<file path="src/rtl/mem_stage_lsu_pkg.sv">
// Shared encodings for the memory stage: ResultSrc, Funct3 access sizes and LSU FSM states.
// Pure definitions, no logic.
package core_pkg;
  localparam logic [1:0] RES_ALU = 2'b00;
  localparam logic [1:0] RES_MEM = 2'b01;
  localparam logic [1:0] RES_PC4 = 2'b10;

  localparam logic [2:0] F3_B  = 3'b000;
  localparam logic [2:0] F3_H  = 3'b001;
  localparam logic [2:0] F3_W  = 3'b010;
  localparam logic [2:0] F3_BU = 3'b100;
  localparam logic [2:0] F3_HU = 3'b101;

  typedef enum logic [1:0] {IDLE, REQ, RESP} lsu_state_t;
endpackage

</file>
<file path="src/rtl/mem_stage_lsu_if.sv">
// Data-memory bus, req/gnt/rvalid handshake: master (LSU) holds request fields until DGnt,
// slave returns one DRValid per granted load.
interface mem_stage_lsu_if;
  logic [31:0] DAddr;
  logic        DReq;
  logic        DWe;
  logic [3:0]  DBe;
  logic [31:0] DWData;
  logic        DGnt;
  logic        DRValid;
  logic [31:0] DRData;

  modport master (output DAddr, DReq, DWe, DBe, DWData, input DGnt, DRValid, DRData);
  modport slave  (input DAddr, DReq, DWe, DBe, DWData, output DGnt, DRValid, DRData);
endinterface

</file>
<file path="src/rtl/mem_stage_lsu_lane_align.sv">
// Byte/half lane steering for stores and lane extract plus sign/zero extension for loads.
// Purely combinational, no latency, no backpressure.
module mem_lane_align
  import core_pkg::*;
(
  input  logic [2:0]  funct3,
  input  logic [1:0]  addr_lo,
  input  logic [31:0] wdata,
  input  logic [31:0] rdata,
  output logic [3:0]  be,
  output logic [31:0] wdata_lane,
  output logic [31:0] rdata_ext
);
  logic [7:0]  rbyte;
  logic [15:0] rhalf;

  always_comb begin
    case (addr_lo)
      2'd0:    rbyte = rdata[7:0];
      2'd1:    rbyte = rdata[15:8];
      2'd2:    rbyte = rdata[23:16];
      default: rbyte = rdata[31:24];
    endcase
    rhalf = addr_lo[1] ? rdata[31:16] : rdata[15:0];

    // Undefined encodings fall through to word behaviour.
    be         = 4'b1111;
    wdata_lane = wdata;
    rdata_ext  = rdata;
    case (funct3)
      F3_B, F3_BU: begin
        be         = 4'b0001 << addr_lo;
        wdata_lane = {4{wdata[7:0]}};
        rdata_ext  = (funct3 == F3_B) ? {{24{rbyte[7]}}, rbyte} : {24'b0, rbyte};
      end
      F3_H, F3_HU: begin
        be         = 4'b0011 << addr_lo;
        wdata_lane = {2{wdata[15:0]}};
        rdata_ext  = (funct3 == F3_H) ? {{16{rhalf[15]}}, rhalf} : {16'b0, rhalf};
      end
      default: ;
    endcase
  end
endmodule

</file>
<file path="src/rtl/mem_stage_lsu.sv">
// M-stage LSU and MEM/WB register: 1 cycle for non-memory ops, stores 1+grant wait, loads >= 2.
// StallM freezes upstream while a request waits for DGnt or a load waits for DRValid.
module mem_stage_lsu
  import core_pkg::*;
#(
  parameter int TIMEOUT_CYCLES = 255,
  parameter int TIMEOUT_W      = 8
) (
  input  logic            clk,
  input  logic            reset,
  input  logic [1:0]      ResultSrcM,
  input  logic            RegWriteM,
  input  logic            MemWriteM,
  input  logic [2:0]      Funct3M,
  input  logic [31:0]     ALUResultM,
  input  logic [31:0]     WriteDataM,
  input  logic [4:0]      RdM,
  input  logic [31:0]     PCPlus4M,
  mem_stage_lsu_if.master dbus,
  output logic            StallM,
  output logic            MisalignM,
  output logic            BusErrM,
  output logic [1:0]      ResultSrcW,
  output logic            RegWriteW,
  output logic [31:0]     ALUResultW,
  output logic [31:0]     ReadDataW,
  output logic [4:0]      RdW,
  output logic [31:0]     PCPlus4W
);
  localparam logic [TIMEOUT_W-1:0] TMAX = TIMEOUT_W'(TIMEOUT_CYCLES - 1);

  lsu_state_t           state;
  logic [TIMEOUT_W-1:0] tcnt;
  logic                 is_store, access, misaligned, mis_pulse, ld_done;
  logic                 req, stall, timeout;
  logic [3:0]           be;
  logic [31:0]          wd_lane, rd_ext;

  mem_lane_align u_align (
    .funct3    (Funct3M),
    .addr_lo   (ALUResultM[1:0]),
    .wdata     (WriteDataM),
    .rdata     (dbus.DRData),
    .be        (be),
    .wdata_lane(wd_lane),
    .rdata_ext (rd_ext)
  );

  assign is_store   = MemWriteM;
  assign access     = (ResultSrcM == RES_MEM) || is_store;
  // Funct3[1:0]: 00 byte, 01 half, 1x word (covers the undefined encodings too).
  assign misaligned = access && ((Funct3M[1:0] == 2'b01 && ALUResultM[0]) ||
                                 (Funct3M[1] && ALUResultM[1:0] != 2'b00));
  assign mis_pulse  = (state == IDLE) && misaligned;
  assign ld_done    = (state == RESP) && dbus.DRValid;

  always_comb begin
    req     = 1'b0;
    stall   = 1'b0;
    timeout = 1'b0;
    case (state)
      IDLE: begin
        req   = access && !misaligned;
        stall = req && !(is_store && dbus.DGnt);
      end
      REQ: begin
        req     = 1'b1;
        timeout = !dbus.DGnt && (tcnt == TMAX);
        stall   = !(dbus.DGnt && is_store) && !timeout;
      end
      RESP: begin
        timeout = !dbus.DRValid && (tcnt == TMAX);
        stall   = !dbus.DRValid && !timeout;
      end
      default: ;
    endcase
  end

  assign dbus.DAddr  = {ALUResultM[31:2], 2'b00};
  assign dbus.DReq   = reset && req;
  assign dbus.DWe    = reset && req && is_store;
  assign dbus.DBe    = (reset && req) ? be : 4'b0000;
  assign dbus.DWData = wd_lane;
  assign StallM      = reset && stall;

  always_ff @(posedge clk) begin
    if (!reset) begin
      state      <= IDLE;
      tcnt       <= '0;
      MisalignM  <= 1'b0;
      BusErrM    <= 1'b0;
      ResultSrcW <= RES_ALU;
      RegWriteW  <= 1'b0;
      ALUResultW <= 32'b0;
      ReadDataW  <= 32'b0;
      RdW        <= 5'b0;
      PCPlus4W   <= 32'b0;
    end else begin
      MisalignM <= mis_pulse;
      BusErrM   <= timeout;
      case (state)
        IDLE: begin
          tcnt <= '0;
          if (req) state <= dbus.DGnt ? (is_store ? IDLE : RESP) : REQ;
        end
        REQ: begin
          tcnt <= tcnt + 1'b1;
          if (dbus.DGnt)   state <= is_store ? IDLE : RESP;
          else if (timeout) state <= IDLE;
        end
        RESP: begin
          tcnt <= tcnt + 1'b1;
          if (dbus.DRValid || timeout) state <= IDLE;
        end
        default: state <= IDLE;
      endcase

      // Stalled, misaligned and timed-out cycles retire a bubble; other W fields hold.
      if (stall || mis_pulse || timeout) begin
        RegWriteW  <= 1'b0;
        ResultSrcW <= RES_ALU;
      end else begin
        RegWriteW  <= RegWriteM;
        ResultSrcW <= ResultSrcM;
        ALUResultW <= ALUResultM;
        RdW        <= RdM;
        PCPlus4W   <= PCPlus4M;
        if (ld_done) ReadDataW <= rd_ext;
      end
    end
  end
endmodule
</file>
<file path="src/flat_wrapper.sv">
// flat-port wrapper written by rule: the top's interface ports become plain ports
module mem_stage_lsu_flat import core_pkg::*;
#(
  parameter int TIMEOUT_CYCLES = 255,
  parameter int TIMEOUT_W      = 8
)
  (clk, reset, ResultSrcM, RegWriteM, MemWriteM, Funct3M, ALUResultM, WriteDataM, RdM, PCPlus4M, StallM, MisalignM, BusErrM, ResultSrcW, RegWriteW, ALUResultW, ReadDataW, RdW, PCPlus4W, dbus_DAddr, dbus_DReq, dbus_DWe, dbus_DBe, dbus_DWData, dbus_DGnt, dbus_DRValid, dbus_DRData);
  mem_stage_lsu_if dbus_i ();
  input  logic clk;
  input  logic reset;
  input  logic [1:0] ResultSrcM;
  input  logic RegWriteM;
  input  logic MemWriteM;
  input  logic [2:0] Funct3M;
  input  logic [31:0] ALUResultM;
  input  logic [31:0] WriteDataM;
  input  logic [4:0] RdM;
  input  logic [31:0] PCPlus4M;
  output logic StallM;
  output logic MisalignM;
  output logic BusErrM;
  output logic [1:0] ResultSrcW;
  output logic RegWriteW;
  output logic [31:0] ALUResultW;
  output logic [31:0] ReadDataW;
  output logic [4:0] RdW;
  output logic [31:0] PCPlus4W;
  output wire logic [$bits(dbus_i.DAddr)-1:0] dbus_DAddr;
  output wire logic [$bits(dbus_i.DReq)-1:0] dbus_DReq;
  output wire logic [$bits(dbus_i.DWe)-1:0] dbus_DWe;
  output wire logic [$bits(dbus_i.DBe)-1:0] dbus_DBe;
  output wire logic [$bits(dbus_i.DWData)-1:0] dbus_DWData;
  input wire logic [$bits(dbus_i.DGnt)-1:0] dbus_DGnt;
  input wire logic [$bits(dbus_i.DRValid)-1:0] dbus_DRValid;
  input wire logic [$bits(dbus_i.DRData)-1:0] dbus_DRData;
  assign dbus_DAddr = dbus_i.DAddr;
  assign dbus_DReq = dbus_i.DReq;
  assign dbus_DWe = dbus_i.DWe;
  assign dbus_DBe = dbus_i.DBe;
  assign dbus_DWData = dbus_i.DWData;
  assign dbus_i.DGnt = dbus_DGnt;
  assign dbus_i.DRValid = dbus_DRValid;
  assign dbus_i.DRData = dbus_DRData;
  mem_stage_lsu #(.TIMEOUT_CYCLES(TIMEOUT_CYCLES), .TIMEOUT_W(TIMEOUT_W)) u_core (.clk(clk), .reset(reset), .ResultSrcM(ResultSrcM), .RegWriteM(RegWriteM), .MemWriteM(MemWriteM), .Funct3M(Funct3M), .ALUResultM(ALUResultM), .WriteDataM(WriteDataM), .RdM(RdM), .PCPlus4M(PCPlus4M), .dbus(dbus_i), .StallM(StallM), .MisalignM(MisalignM), .BusErrM(BusErrM), .ResultSrcW(ResultSrcW), .RegWriteW(RegWriteW), .ALUResultW(ALUResultW), .ReadDataW(ReadDataW), .RdW(RdW), .PCPlus4W(PCPlus4W));
endmodule
</file>
<file path="config.mk">
export PLATFORM = asap7
export DESIGN_NAME = mem_stage_lsu_flat
export DESIGN_NICKNAME = d
export VERILOG_FILES = /design/src/rtl/mem_stage_lsu_pkg.sv /design/src/rtl/mem_stage_lsu_if.sv /design/src/rtl/mem_stage_lsu_lane_align.sv /design/src/rtl/mem_stage_lsu.sv /design/src/flat_wrapper.sv
export SDC_FILE = /design/constraint.sdc
export NUM_CORES = 1
export LEC_CHECK = 0
export BUFFER_PORTS_ARGS = -buffer_cell BUFx2_ASAP7_75t_R
export CORE_ASPECT_RATIO = 1.75
export CORE_MARGIN = 1.2
export CORE_UTILIZATION = 50
export CORNER = BC
export DETAILED_ROUTE_END_ITERATION = 10
export GPL_ROUTABILITY_DRIVEN = 1
export PLACE_DENSITY = 0.82
export SYNTH_ARGS = -nofsm -noshare
export SYNTH_HDL_FRONTEND = slang
export SYNTH_SLANG_ARGS = --single-unit
</file>
<file path="constraint.sdc">
# times in ps, capacitances in fF
create_clock -name clk -period 380 [get_ports clk]
set_input_delay 57 -clock clk [delete_from_list [all_inputs] [get_ports clk]]
set_output_delay 57 -clock clk [all_outputs]
set_load 10 [all_outputs]
</file>
<file path="asap7_excerpts/config.mk">
# Excerpt of asap7/config.mk
# A value set with ?= is a default, which the design's own settings replace.
export DONT_USE_CELLS          = *x1p*_ASAP7* *xp*_ASAP7*
export DONT_USE_CELLS          += SDF* ICG*
export IO_PLACER_H             ?= M4
export IO_PLACER_V             ?= M5
export PLACE_DENSITY ?= 0.60
export MIN_ROUTING_LAYER       ?= M2
export MIN_CLK_ROUTING_LAYER   ?= M4
export MAX_ROUTING_LAYER       ?= M7
</file>
<file path="asap7_excerpts/tech.lef">
# Excerpt of asap7/lef/asap7_tech_1x_201209.lef
LAYER M1
  TYPE ROUTING ;
  DIRECTION VERTICAL ;
  PITCH 0.036 ;
  WIDTH 0.018 ;
END M1
LAYER M2
  TYPE ROUTING ;
  DIRECTION HORIZONTAL ;
  WIDTH 0.018 ;
  PITCH 0.045 0.036 ;
END M2
LAYER M3
  TYPE ROUTING ;
  DIRECTION VERTICAL ;
  PITCH 0.036 ;
  WIDTH 0.018 ;
END M3
LAYER M4
  TYPE ROUTING ;
  DIRECTION HORIZONTAL ;
  PITCH 0.048 ;
  WIDTH 0.024 ;
END M4
LAYER M5
  TYPE ROUTING ;
  DIRECTION VERTICAL ;
  PITCH 0.048 ;
  WIDTH 0.024 ;
END M5
LAYER M6
  TYPE ROUTING ;
  DIRECTION HORIZONTAL ;
  PITCH 0.064 ;
  WIDTH 0.032 ;
END M6
LAYER M7
  TYPE ROUTING ;
  DIRECTION VERTICAL ;
  PITCH 0.064 ;
  WIDTH 0.032 ;
  TYPE ROUTING ;
  DIRECTION VERTICAL ;
END M7
# Excerpt of asap7/lef/asap7sc7p5t_28_R_1x_220121a.lef
SITE asap7sc7p5t
  CLASS CORE ;
  SIZE 0.054 BY 0.270 ;
END asap7sc7p5t
</file>
<file path="asap7_excerpts/setRC.tcl">
# Excerpt of asap7/setRC.tcl
# Resistance in kohm and capacitance in fF, per um of wire. Final timing uses extracted values instead.
set_layer_rc -layer M2 -resistance 4.62311E-02 -capacitance 1.84542E-01
set_layer_rc -layer M3 -resistance 3.63251E-02 -capacitance 1.53955E-01
set_layer_rc -layer M4 -resistance 2.03083E-02 -capacitance 1.89434E-01
set_layer_rc -layer M5 -resistance 1.93005E-02 -capacitance 1.71593E-01
set_layer_rc -layer M6 -resistance 1.18619E-02 -capacitance 1.76146E-01
set_layer_rc -layer M7 -resistance 1.25311E-02 -capacitance 1.47030E-01
set_wire_rc -signal -resistance 3.23151E-02 -capacitance 1.73323E-01
set_wire_rc -clock -resistance 5.13971E-02 -capacitance 1.44549E-01
</file>
<file path="asap7_excerpts/cells.lib">
/* An excerpt, not the whole library; the values are those that the flow read. It holds, for a
   selection of cell families, the type with the most total area after synthesis (run 1). It also
   covers part of the worst setup path after layout (run 1). Some of that path's arcs have their
   delay table, with only the index points near the path's slews and loads. Further tables are
   examples, with their first few index points only. Units and nominal conditions, the same in each
   file, are given once. Everything else is left out. */
/* asap7/lib/NLDM/asap7sc7p5t_AO_RVT_FF_nldm_211120.lib.gz */
library (asap7sc7p5t_AO_RVT_FF_nldm_211120) {
  delay_model : table_lookup;
  capacitive_load_unit (1,ff);
  leakage_power_unit : "1pW";
  time_unit : "1ps";
  voltage_unit : "1V";
  nom_temperature : 0;
  nom_voltage : 0.77;
  operating_conditions (PVT_0P77V_0C) {
    process : 1;
    temperature : 0;
    voltage : 0.77;
  }
  cell (AOI221x1_ASAP7_75t_R) {
    area : 0.20412;
    leakage_power () {
      value : 61.2019;
    }
    pin (Y) {
      direction : output;
      function : "(!A1 * !B1 * !C) + (!A1 * !B2 * !C) + (!A2 * !B1 * !C) + (!A2 * !B2 * !C)";
    }
    pin (A1) {
      direction : input;
      capacitance : 0.975663;
      rise_capacitance : 0.958602;
      fall_capacitance : 0.975663;
    }
    pin (A2) {
      direction : input;
      capacitance : 0.929709;
      rise_capacitance : 0.919729;
      fall_capacitance : 0.929709;
    }
    pin (B1) {
      direction : input;
      capacitance : 0.978058;
      rise_capacitance : 0.962469;
      fall_capacitance : 0.978058;
    }
    pin (B2) {
      direction : input;
      capacitance : 0.937198;
      rise_capacitance : 0.927948;
      fall_capacitance : 0.937198;
    }
    pin (C) {
      direction : input;
      capacitance : 0.953341;
      rise_capacitance : 0.953341;
      fall_capacitance : 0.952166;
    }
  }
}
/* asap7/lib/NLDM/asap7sc7p5t_INVBUF_RVT_FF_nldm_220122.lib.gz */
library (asap7sc7p5t_INVBUF_RVT_FF_nldm_211120) {
  lu_table_template (delay_template_7x7_x1) {
    variable_1 : input_net_transition;
    variable_2 : total_output_net_capacitance;
  }
  cell (BUFx2_ASAP7_75t_R) {
    area : 0.0729;
    pin (Y) {
      direction : output;
      function : "A";
      timing () {
        related_pin : "A";
        timing_sense : positive_unate;
        timing_type : combinational;
        cell_fall (delay_template_7x7_x1) {
          index_1 ("5, 10");
          index_2 ("5.76, 11.52, 23.04");
          values ( \
            "19.421, 26.363, 39.8217", \
            "21.0313, 27.9712, 41.4448" \
          );
        }
      }
    }
    pin (A) {
      direction : input;
      capacitance : 0.577042;
      rise_capacitance : 0.577042;
      fall_capacitance : 0.576706;
    }
  }
  cell (INVx1_ASAP7_75t_R) {
    area : 0.04374;
    leakage_power () {
      value : 32.6162;
    }
    pin (Y) {
      direction : output;
      function : "!A";
    }
    pin (A) {
      direction : input;
      capacitance : 0.683716;
      rise_capacitance : 0.683678;
      fall_capacitance : 0.683716;
    }
  }
}
/* asap7/lib/NLDM/asap7sc7p5t_OA_RVT_FF_nldm_211120.lib.gz */
library (asap7sc7p5t_OA_RVT_FF_nldm_211120) {
  lu_table_template (delay_template_7x7_x1) {
    variable_1 : input_net_transition;
    variable_2 : total_output_net_capacitance;
  }
  cell (OA21x2_ASAP7_75t_R) {
    area : 0.10206;
    pin (Y) {
      direction : output;
      function : "(A1 * B) + (A2 * B)";
      timing () {
        related_pin : "A1";
        timing_sense : positive_unate;
        timing_type : combinational;
        cell_fall (delay_template_7x7_x1) {
          index_1 ("5, 10, 20");
          index_2 ("1.44, 2.88");
          values ( \
            "16.9888, 19.4744", \
            "18.0556, 20.5361", \
            "20.2547, 22.7275" \
          );
        }
      }
    }
    pin (A1) {
      direction : input;
      capacitance : 0.618357;
      rise_capacitance : 0.61012;
      fall_capacitance : 0.618357;
    }
    pin (A2) {
      direction : input;
      capacitance : 0.64849;
      rise_capacitance : 0.64849;
      fall_capacitance : 0.648421;
    }
    pin (B) {
      direction : input;
      capacitance : 0.636321;
      rise_capacitance : 0.636321;
      fall_capacitance : 0.629252;
    }
  }
}
/* asap7/lib/NLDM/asap7sc7p5t_SIMPLE_RVT_FF_nldm_211120.lib.gz */
library (asap7sc7p5t_SIMPLE_RVT_FF_nldm_250407) {
  lu_table_template (delay_template_7x7) {
    variable_1 : input_net_transition;
    variable_2 : total_output_net_capacitance;
  }
  cell (AND2x2_ASAP7_75t_R) {
    area : 0.08748;
    pin (Y) {
      direction : output;
      function : "(A * B)";
      timing () {
        related_pin : "B";
        timing_sense : positive_unate;
        timing_type : combinational;
        cell_fall (delay_template_7x7) {
          index_1 ("10, 20");
          index_2 ("1.44, 2.88, 5.76");
          values ( \
            "15.5715, 17.8149, 21.6388", \
            "18.7696, 20.9977, 24.8384" \
          );
        }
      }
    }
    pin (A) {
      direction : input;
      capacitance : 0.565527;
      rise_capacitance : 0.565527;
      fall_capacitance : 0.554236;
    }
    pin (B) {
      direction : input;
      capacitance : 0.577011;
      rise_capacitance : 0.576139;
      fall_capacitance : 0.577011;
    }
  }
  cell (OR4x1_ASAP7_75t_R) {
    area : 0.10206;
    pin (Y) {
      direction : output;
      function : "(A) + (B) + (C) + (D)";
      timing () {
        related_pin : "B";
        timing_sense : positive_unate;
        timing_type : combinational;
        cell_fall (delay_template_7x7) {
          index_1 ("20, 40");
          index_2 ("0.72, 1.44");
          values ( \
            "26.8262, 29.6945", \
            "30.6761, 33.656" \
          );
        }
      }
    }
    pin (A) {
      direction : input;
      capacitance : 0.65693;
      rise_capacitance : 0.65693;
      fall_capacitance : 0.65538;
    }
    pin (B) {
      direction : input;
      capacitance : 0.613645;
      rise_capacitance : 0.602144;
      fall_capacitance : 0.613645;
    }
    pin (C) {
      direction : input;
      capacitance : 0.612334;
      rise_capacitance : 0.599666;
      fall_capacitance : 0.612334;
    }
    pin (D) {
      direction : input;
      capacitance : 0.630443;
      rise_capacitance : 0.61667;
      fall_capacitance : 0.630443;
    }
  }
}
/* asap7/lib/NLDM/asap7sc7p5t_SEQ_RVT_FF_nldm_220123.lib */
library (asap7sc7p5t_SEQ_RVT_FF_nldm_220123) {
  power_lut_template (passive_power_template_7x1) {
    variable_1 : input_transition_time;
  }
  cell (DFFHQNx1_ASAP7_75t_R) {
    area : 0.2916;
    leakage_power () {
      value : 150.698;
    }
    pin (QN) {
      direction : output;
      function : "IQN";
    }
    pin (CLK) {
      direction : input;
      capacitance : 0.52201;
      rise_capacitance : 0.517449;
      fall_capacitance : 0.52201;
      internal_power () {
        when : "(!D * !QN)";
        fall_power (passive_power_template_7x1) {
          index_1 ("5, 10");
          values ( \
            "0.729938, 0.724046" \
          );
        }
      }
    }
    pin (D) {
      direction : input;
      capacitance : 0.62135;
      rise_capacitance : 0.62135;
      fall_capacitance : 0.619256;
    }
    ff (IQN,IQNN) {
      clocked_on : "CLK";
      next_state : "!D";
    }
  }
}
</file>
Use of the excerpt's cells after synthesis (run 1)
Cells by type
  DFFHQNx1: count 116, area of all instances 33.826 um2
  AOI221x1: count 69, area of all instances 14.084 um2
  INVx1: count 194, area of all instances 8.486 um2
  BUFx2: count 100, area of all instances 7.290 um2
  AND2x2: count 49, area of all instances 4.287 um2
  OA21x2: count 21, area of all instances 2.143 um2
  OR4x1: count 2, area of all instances 0.204 um2
  types not in the excerpt (27): count 307, area of all instances 30.239 um2
  all cells: count 858, area of all instances 100.558 um2

Slew, load and delay along the final worst setup path (run 1)
With extracted wires. A load is pins plus wire; the timer also models wire resistance, so a delay can differ from the table's value at that load.
Launch
  path kind: register -> output
  clock arrival at the launching flip-flop: 58.4 ps
Arcs
  DFFHQNx1: pins CLK -> QN, edges rise -> fall, wire delay to the input 0.0 ps, input slew 10.6 ps, fanout 4, output load 3.99 fF, arc delay 46.5 ps, output arrival 104.9 ps
  OR4x1: pins B -> Y, edges fall -> fall, wire delay to the input 0.3 ps, input slew 31.2 ps, fanout 2, output load 1.26 fF, arc delay 31.1 ps, output arrival 136.3 ps
  OR5x1: pins E -> Y, edges fall -> fall, wire delay to the input 0.1 ps, input slew 13.1 ps, fanout 6, output load 6.08 fF, arc delay 49.8 ps, output arrival 186.2 ps
  OA22x2: pins B1 -> Y, edges fall -> fall, wire delay to the input 1.2 ps, input slew 40.3 ps, fanout 3, output load 3.96 fF, arc delay 30.3 ps, output arrival 217.7 ps
  AND2x2: pins B -> Y, edges fall -> fall, wire delay to the input 0.3 ps, input slew 16.0 ps, fanout 1, output load 0.84 fF, arc delay 16.5 ps, output arrival 234.5 ps
  OA21x2: pins A1 -> Y, edges fall -> fall, wire delay to the input 0.1 ps, input slew 5.9 ps, fanout 1, output load 0.61 fF, arc delay 15.8 ps, output arrival 250.4 ps
  BUFx2: pins A -> Y, edges fall -> fall, wire delay to the input 0.0 ps, input slew 7.7 ps, fanout 1, output load 10.64 fF, arc delay 24.9 ps, output arrival 275.3 ps
End of the path
  arrival time: 277.4 ps
  data required time: 323.0 ps
  path slack: 45.6 ps

==> results.tsv, run 1 <==
metric	value	unit
finalSetupTns	0	ps
dr.first_iter.drc_count	127	
dieArea	278	sq um
cts-hold-fix-buffers	0	
dp_hpwl	2030	um
rrSetupSlack	88	ps
vdd_ir_drop_max	9410	uV
cts-root-buf	BUFx4	
synth_seq_cells	116	
r2r-start	u_core.tcnt[3]	
clockBufferDepth	2	
seqCellArea	33.8	sq um
fp.dieH	21.2	um
clock-sinks	116	
timing.hold.ws	9.56	ps
intPower	1.09	mW
grt.total_usage	11.4	%
crit_fanout	6	
critical_path.max_stage_delay	50	ps
clock_power_share	35.8	%
power.density	13200	nW/um^2
antenna-diode-count	0	
overflow	0	
wire_per_inst	2.15	um
status	finished, final reports clean	
grt_pass1_wl	4150	um
yosysUniqueCellTypes	34	
worstPathRequired	323	ps
postRouteAntennaNets	0	
drtPass1Iterations	4	
dr_total_vias	8424	
start_util	51.5	%
maxCapViolations	0	
yosysWarningCount	1	
core_area	195	sq um
area_delta_synth_final	26.0	%
power_switching	0.589	mW
worstSkewPairLatency	62	ps
layout.nets	1244	
final_cell_mix	322 x BUFx2, 193 x INVx1, 116 x DFFHQNx1	
cp-startpoint	u_core.tcnt[3]	
final-setup-viol-count	0	
wirelength	2690	um
worst_pin_slew	156	ps
port_buffers	318	
post-cts-setup-buffer-count	0	
syn_inst	858	
drv_slew	0	
fp-row-count	68	
post-route-period-util	88.0	%
dr_wl_m4	287	um
final_util	64.9	%
reg2reg_to	u_core.ALUResultW[0]	
numCtsBuffers	17	
multi_input_area	49.8	sq um
slew_headroom	51.2	%
fin_crit	334	ps
post-route-drc-count	0	
min_to	u_core.RegWriteW	
h-tree-depth	4	
p_comb_share	31.4	%
hold_viol_final	0	
fmax	2990	MHz
gp_congestion	0.553	
syn_avg_cell_area	0.117	sq um
clk_pin_slew	11	ps
ff2ff_path_depth	6	
grt_pass1_vias	8062	
fill_cells	1008	
hp-start	RegWriteM	
cp.arrival	277	ps
hp-class	input pin to flip-flop	
grt_max_degree	73	
grt_setup_unrepaired	false	
critPathLaunchType	flip-flop	
crit_path_end_kind	primary output	
final_common_cell	BUFx2	
cts_tree	built	
die_w	13.1	um
path_cells	OR4x1 -> OR5x1 -> OA22x2 -> AND2x2 -> OA21x2 -> BUFx2	
drive_above_1_share	43.8	%
slowest_stage	OR5x1	
synth_area	101	sq um
pin_count	321	
via_per_inst	6.74	
power	1.67	mW
cts_resized	0	
leakagePower	71.8	nW
seq_area_frac_synth	33.6	%
path_class	flip-flop to primary output	
m2_length	896	um
skew	5.05	ps
swShare	35.2	%
power_frac_seq	32.9	%
hold_depth	2	
m3WireLength	1340	um
per-layer routing:
| layer | up-vias | part of all wire (%) | global-route usage, % |
|---|---|---|---|
| M4 | 163 | 11 | 5.10 |
| M7 | - | 0 | 0 |
| M6 | 4 | 0 | 0 |
| M2 | 4307 | 33 | 22.3 |
| M1 | 3313 | - | - |
| M3 | 631 | 50 | 23.4 |
| M5 | 6 | 6.0 | 4.87 |
flip-flops by register name, indices dropped and copies added (netlist names):
| register | cells |
|---|---|
| u_core.PCPlus4W | 32 |
| u_core.ResultSrcW | 2 |
| u_core.ReadDataW | 32 |
| u_core.RegWriteW | 1 |
| u_core.state | 2 |
| u_core.MisalignM | 1 |
| u_core.RdW | 5 |
| u_core.tcnt | 8 |
| u_core.ALUResultW | 32 |
| u_core.BusErrM | 1 |
through the flow:
step,setup slack (ps),area (sq um),instances
2_1_floorplan,115,101,859
3_3_place_gp,75.1,121,1217
3_5_place_dp,73.1,121,1217
4_1_cts,43.0,127,1249
5_1_grt,36.9,127,1249
6_report,45.6,127,1249
worst max-delay path, delay by kind of cell (launching register included):
| kind | cells | cell delay, ps |
|---|---|---|
| AO/OA/AOI/OAI | 2 | 46 |
| flip-flops | 1 | 46 |
| buffers and inverters | 1 | 25 |
| AND/OR/NAND/NOR | 3 | 97 |
power groups by stage:
stage                     registers (mW)  clock network, mW  logic [mW]
final                              0.550              0.599       0.525
after global placement             0.562                  0       0.523
after global routing               0.552              0.617       0.542
after CTS                          0.550              0.602       0.527
after detailed placement           0.562                  0       0.526
after floorplan                    0.557                  0       0.416
cells by family after synthesis:
logic type / after synthesis / synth area share (%)
compound gates: 231 / 31.2
xor+xnor: 3 / 0.478
other cells: 1 / 0.0435
buf+inv: 305 / 16.8
simple gates: 202 / 17.9
flops: 116 / 33.6
final cells by class:
type / count / area share [%]
Tie cell: 2 / 0.0690
Tap cell: 136 / 3.13
Sequential cell: 116 / 26.7
Multi-Input combinational cell: 436 / 39.3
Timing Repair Buffer: 333 / 19.6
Inverter: 194 / 6.71
Clock buffer: 28 / 4.25
Clock inverter: 4 / 0.253
synthesized netlist by cell type:
cell	instances	area (sq um)
AND5x1	3	0.350
NOR2x1	5	0.437
OA211x2	40	4.67
XNOR2x2	1	0.160
BUFx6f	2	0.292
TIELOx1	1	0.0437
AOI22x1	1	0.146
AO21x1	68	5.95
OR3x1	8	0.700
XOR2x2	2	0.321
AOI21x1	1	0.117
OA21x2	21	2.14
AO22x1	15	1.97
BUFx2	100	7.29
OAI21x1	8	0.933
AOI221x1	69	14.1
DFFHQNx1	116	33.8
AND3x1	85	7.44
AO221x1	3	0.437
OA33x2	1	0.146
NAND2x1	42	3.67
INVx1	194	8.49
AO211x2	1	0.233
AO31x2	1	0.233
NAND2x2	1	0.146
BUFx3	9	0.787
AND2x2	49	4.29
OR2x2	3	0.262
OA22x2	1	0.146
OR4x1	2	0.204
NOR3x1	1	0.160
AOI211x1	1	0.175
AND4x1	2	0.204
OR5x1	1	0.117
worst max path at each step:
stage / endpoint / slack, ps / depth (start not counted)
2_1_floorplan: dbus_DBe[1] / 115 / 6
3_3_place_gp: dbus_DBe[1] / 75 / 7
3_5_place_dp: dbus_DBe[1] / 73 / 7
4_1_cts: StallM / 43 / 6
5_1_grt: StallM / 37 / 6
6_report: StallM / 46 / 6
No activity file was read; power rests on OpenSTA's default activity.
==> inputs of run 2 (changes only) <==
Settings changed: CELL_PAD_IN_SITES_DETAIL_PLACEMENT set to 0, CELL_PAD_IN_SITES_GLOBAL_PLACEMENT set to 1, CORE_UTILIZATION 50 to 40, PLACE_DENSITY 0.82 to not set, PLACE_DENSITY_LB_ADDON set to 0.1.
==> run 2 against run 1 <==
Via count decreased by 2.1%. Sequential power about the same. Register-to-register slack improved by 3 ps. Fmax decreased by 1.2%. Power decreased by 1.5%. Cell count increased by 1.4%.
==> results.tsv, run 2 (synthesis results as in run 1) <==
metric	value	unit
grt.total_usage	10.2	%
h-tree-depth	4	
postRouteAntennaNets	0	
skew	3.18	ps
final_cell_mix	324 x BUFx2, 193 x INVx1, 116 x DFFHQNx1	
wirelength	2880	um
worstPathRequired	323	ps
core_area	248	sq um
dr_total_vias	8248	
slowest_stage	OR5x1	
cts-hold-fix-buffers	0	
clock_power_share	34.8	%
post-cts-setup-buffer-count	0	
area_delta_synth_final	26.3	%
dp_hpwl	2220	um
grt_pass1_vias	7860	
wire_per_inst	2.28	um
hold_viol_final	0	
r2r-start	u_core.tcnt[3]	
largestRegisters	u_core.ALUResultW: 32 flops, u_core.PCPlus4W: 32 flops, u_core.ReadDataW: 32 flops	
start_util	40.5	%
maxCapViolations	0	
fp.dieH	23.4	um
path_class	flip-flop to primary output	
cts-root-buf	BUFx4	
power.density	13000	nW/um^2
m3WireLength	1390	um
layout.nets	1244	
clockBufferDepth	2	
die_w	14.4	um
numCtsBuffers	17	
drv_slew	0	
cts_tree	built	
drtPass1Iterations	4	
status	finished, final reports clean	
p_comb_share	31.8	%
crit_fanout	6	
swShare	34.8	%
fill_cells	1406	
gp_congestion	0.579	
dr.first_iter.drc_count	177	
final_util	51.2	%
cp_top_family	simple AND/OR/NAND/NOR gates	
post-route-period-util	89.1	%
m2_length	1010	um
slew_headroom	52.6	%
finalSetupTns	0	ps
overflow	0	
port_buffers	318	
cp-startpoint	u_core.tcnt[3]	
hp-start	RegWriteM	
grt_max_degree	73	
critPathLaunchType	flip-flop	
pin_count	321	
cts_resized	0	
clock-sinks	116	
worstSkewPairLatency	62	ps
clk_pin_slew	10	ps
post-route-drc-count	0	
fmax	2950	MHz
hp-class	input pin to flip-flop	
final-setup-viol-count	0	
grt_pass1_wl	4350	um
power_frac_seq	33.3	%
cp.arrival	281	ps
crit_path_end_kind	primary output	
leakagePower	71.7	nW
dieArea	336	sq um
dr_wl_m4	322	um
path_cells	OR4x1 -> OR5x1 -> OA22x2 -> AND2x2 -> OA21x2 -> BUFx2	
fin_crit	338	ps
via_per_inst	6.52	
power_switching	0.575	mW
worst_pin_slew	152	ps
fp-row-count	77	
antenna-diode-count	0	
final_common_cell	BUFx2	
critical_path.max_stage_delay	50	ps
crit_buf_inv	1	
drive_above_1_share	43.8	%
grt_setup_unrepaired	false	
vdd_ir_drop_max	3530	uV
intPower	1.07	mW
run 2: final cells by class:
class | count | area [sq um] | share of cell area (%)
clock buffers | 31 | 5.44 | 4.28
inverters | 194 | 8.50 | 6.69
multi-input cells | 436 | 49.8 | 39.2
flip-flops and latches | 116 | 33.8 | 26.6
well taps | 154 | 4.49 | 3.53
tie cells | 2 | 0.0875 | 0.0689
repair buffers | 333 | 24.8 | 19.6
run 2: path summary, 6_finish.rpt:
kind              slack, ps                     to  cells past startpoint
setup / recovery         42                 StallM                      6
hold reg to reg          42  u_core.ALUResultW[19]                      1
hold / removal            9       u_core.RegWriteW                      2
setup reg to reg         91    u_core.PCPlus4W[29]                      6
run 2: through the flow:
stage                     setup slack, ps  area, sq um  hold WS, ps  cells  power (mW)
after floorplan                       115          101         40.7    859       0.973
after global placement               80.2          122         42.0   1235        1.09
after detailed placement             79.3          122         41.6   1235        1.09
after CTS                            40.4          127         7.34   1266        1.66
after global routing                 33.2          127         5.93   1266        1.69
final                                41.5          127         9.31   1266        1.65
run 2: routing by layer:
layer | up-vias | part of all wire, % | global-route usage (%)
M1 | 3312 | - | -
M2 | 4223 | 35 | 20.1
M3 | 556 | 48 | 20.6
M4 | 155 | 11 | 5.14
M5 | 2 | 5.4 | 4.02
M6 | 0 | 0 | 0
M7 | - | 0 | 0
run 2: power by group through the flow:
stage,registers [mW],clock network (mW),logic [mW]
2_1_floorplan,0.557,0,0.416
3_3_place_gp,0.562,0,0.528
3_5_place_dp,0.562,0,0.528
4_1_cts,0.550,0.582,0.529
5_1_grt,0.552,0.596,0.544
6_report,0.550,0.575,0.525
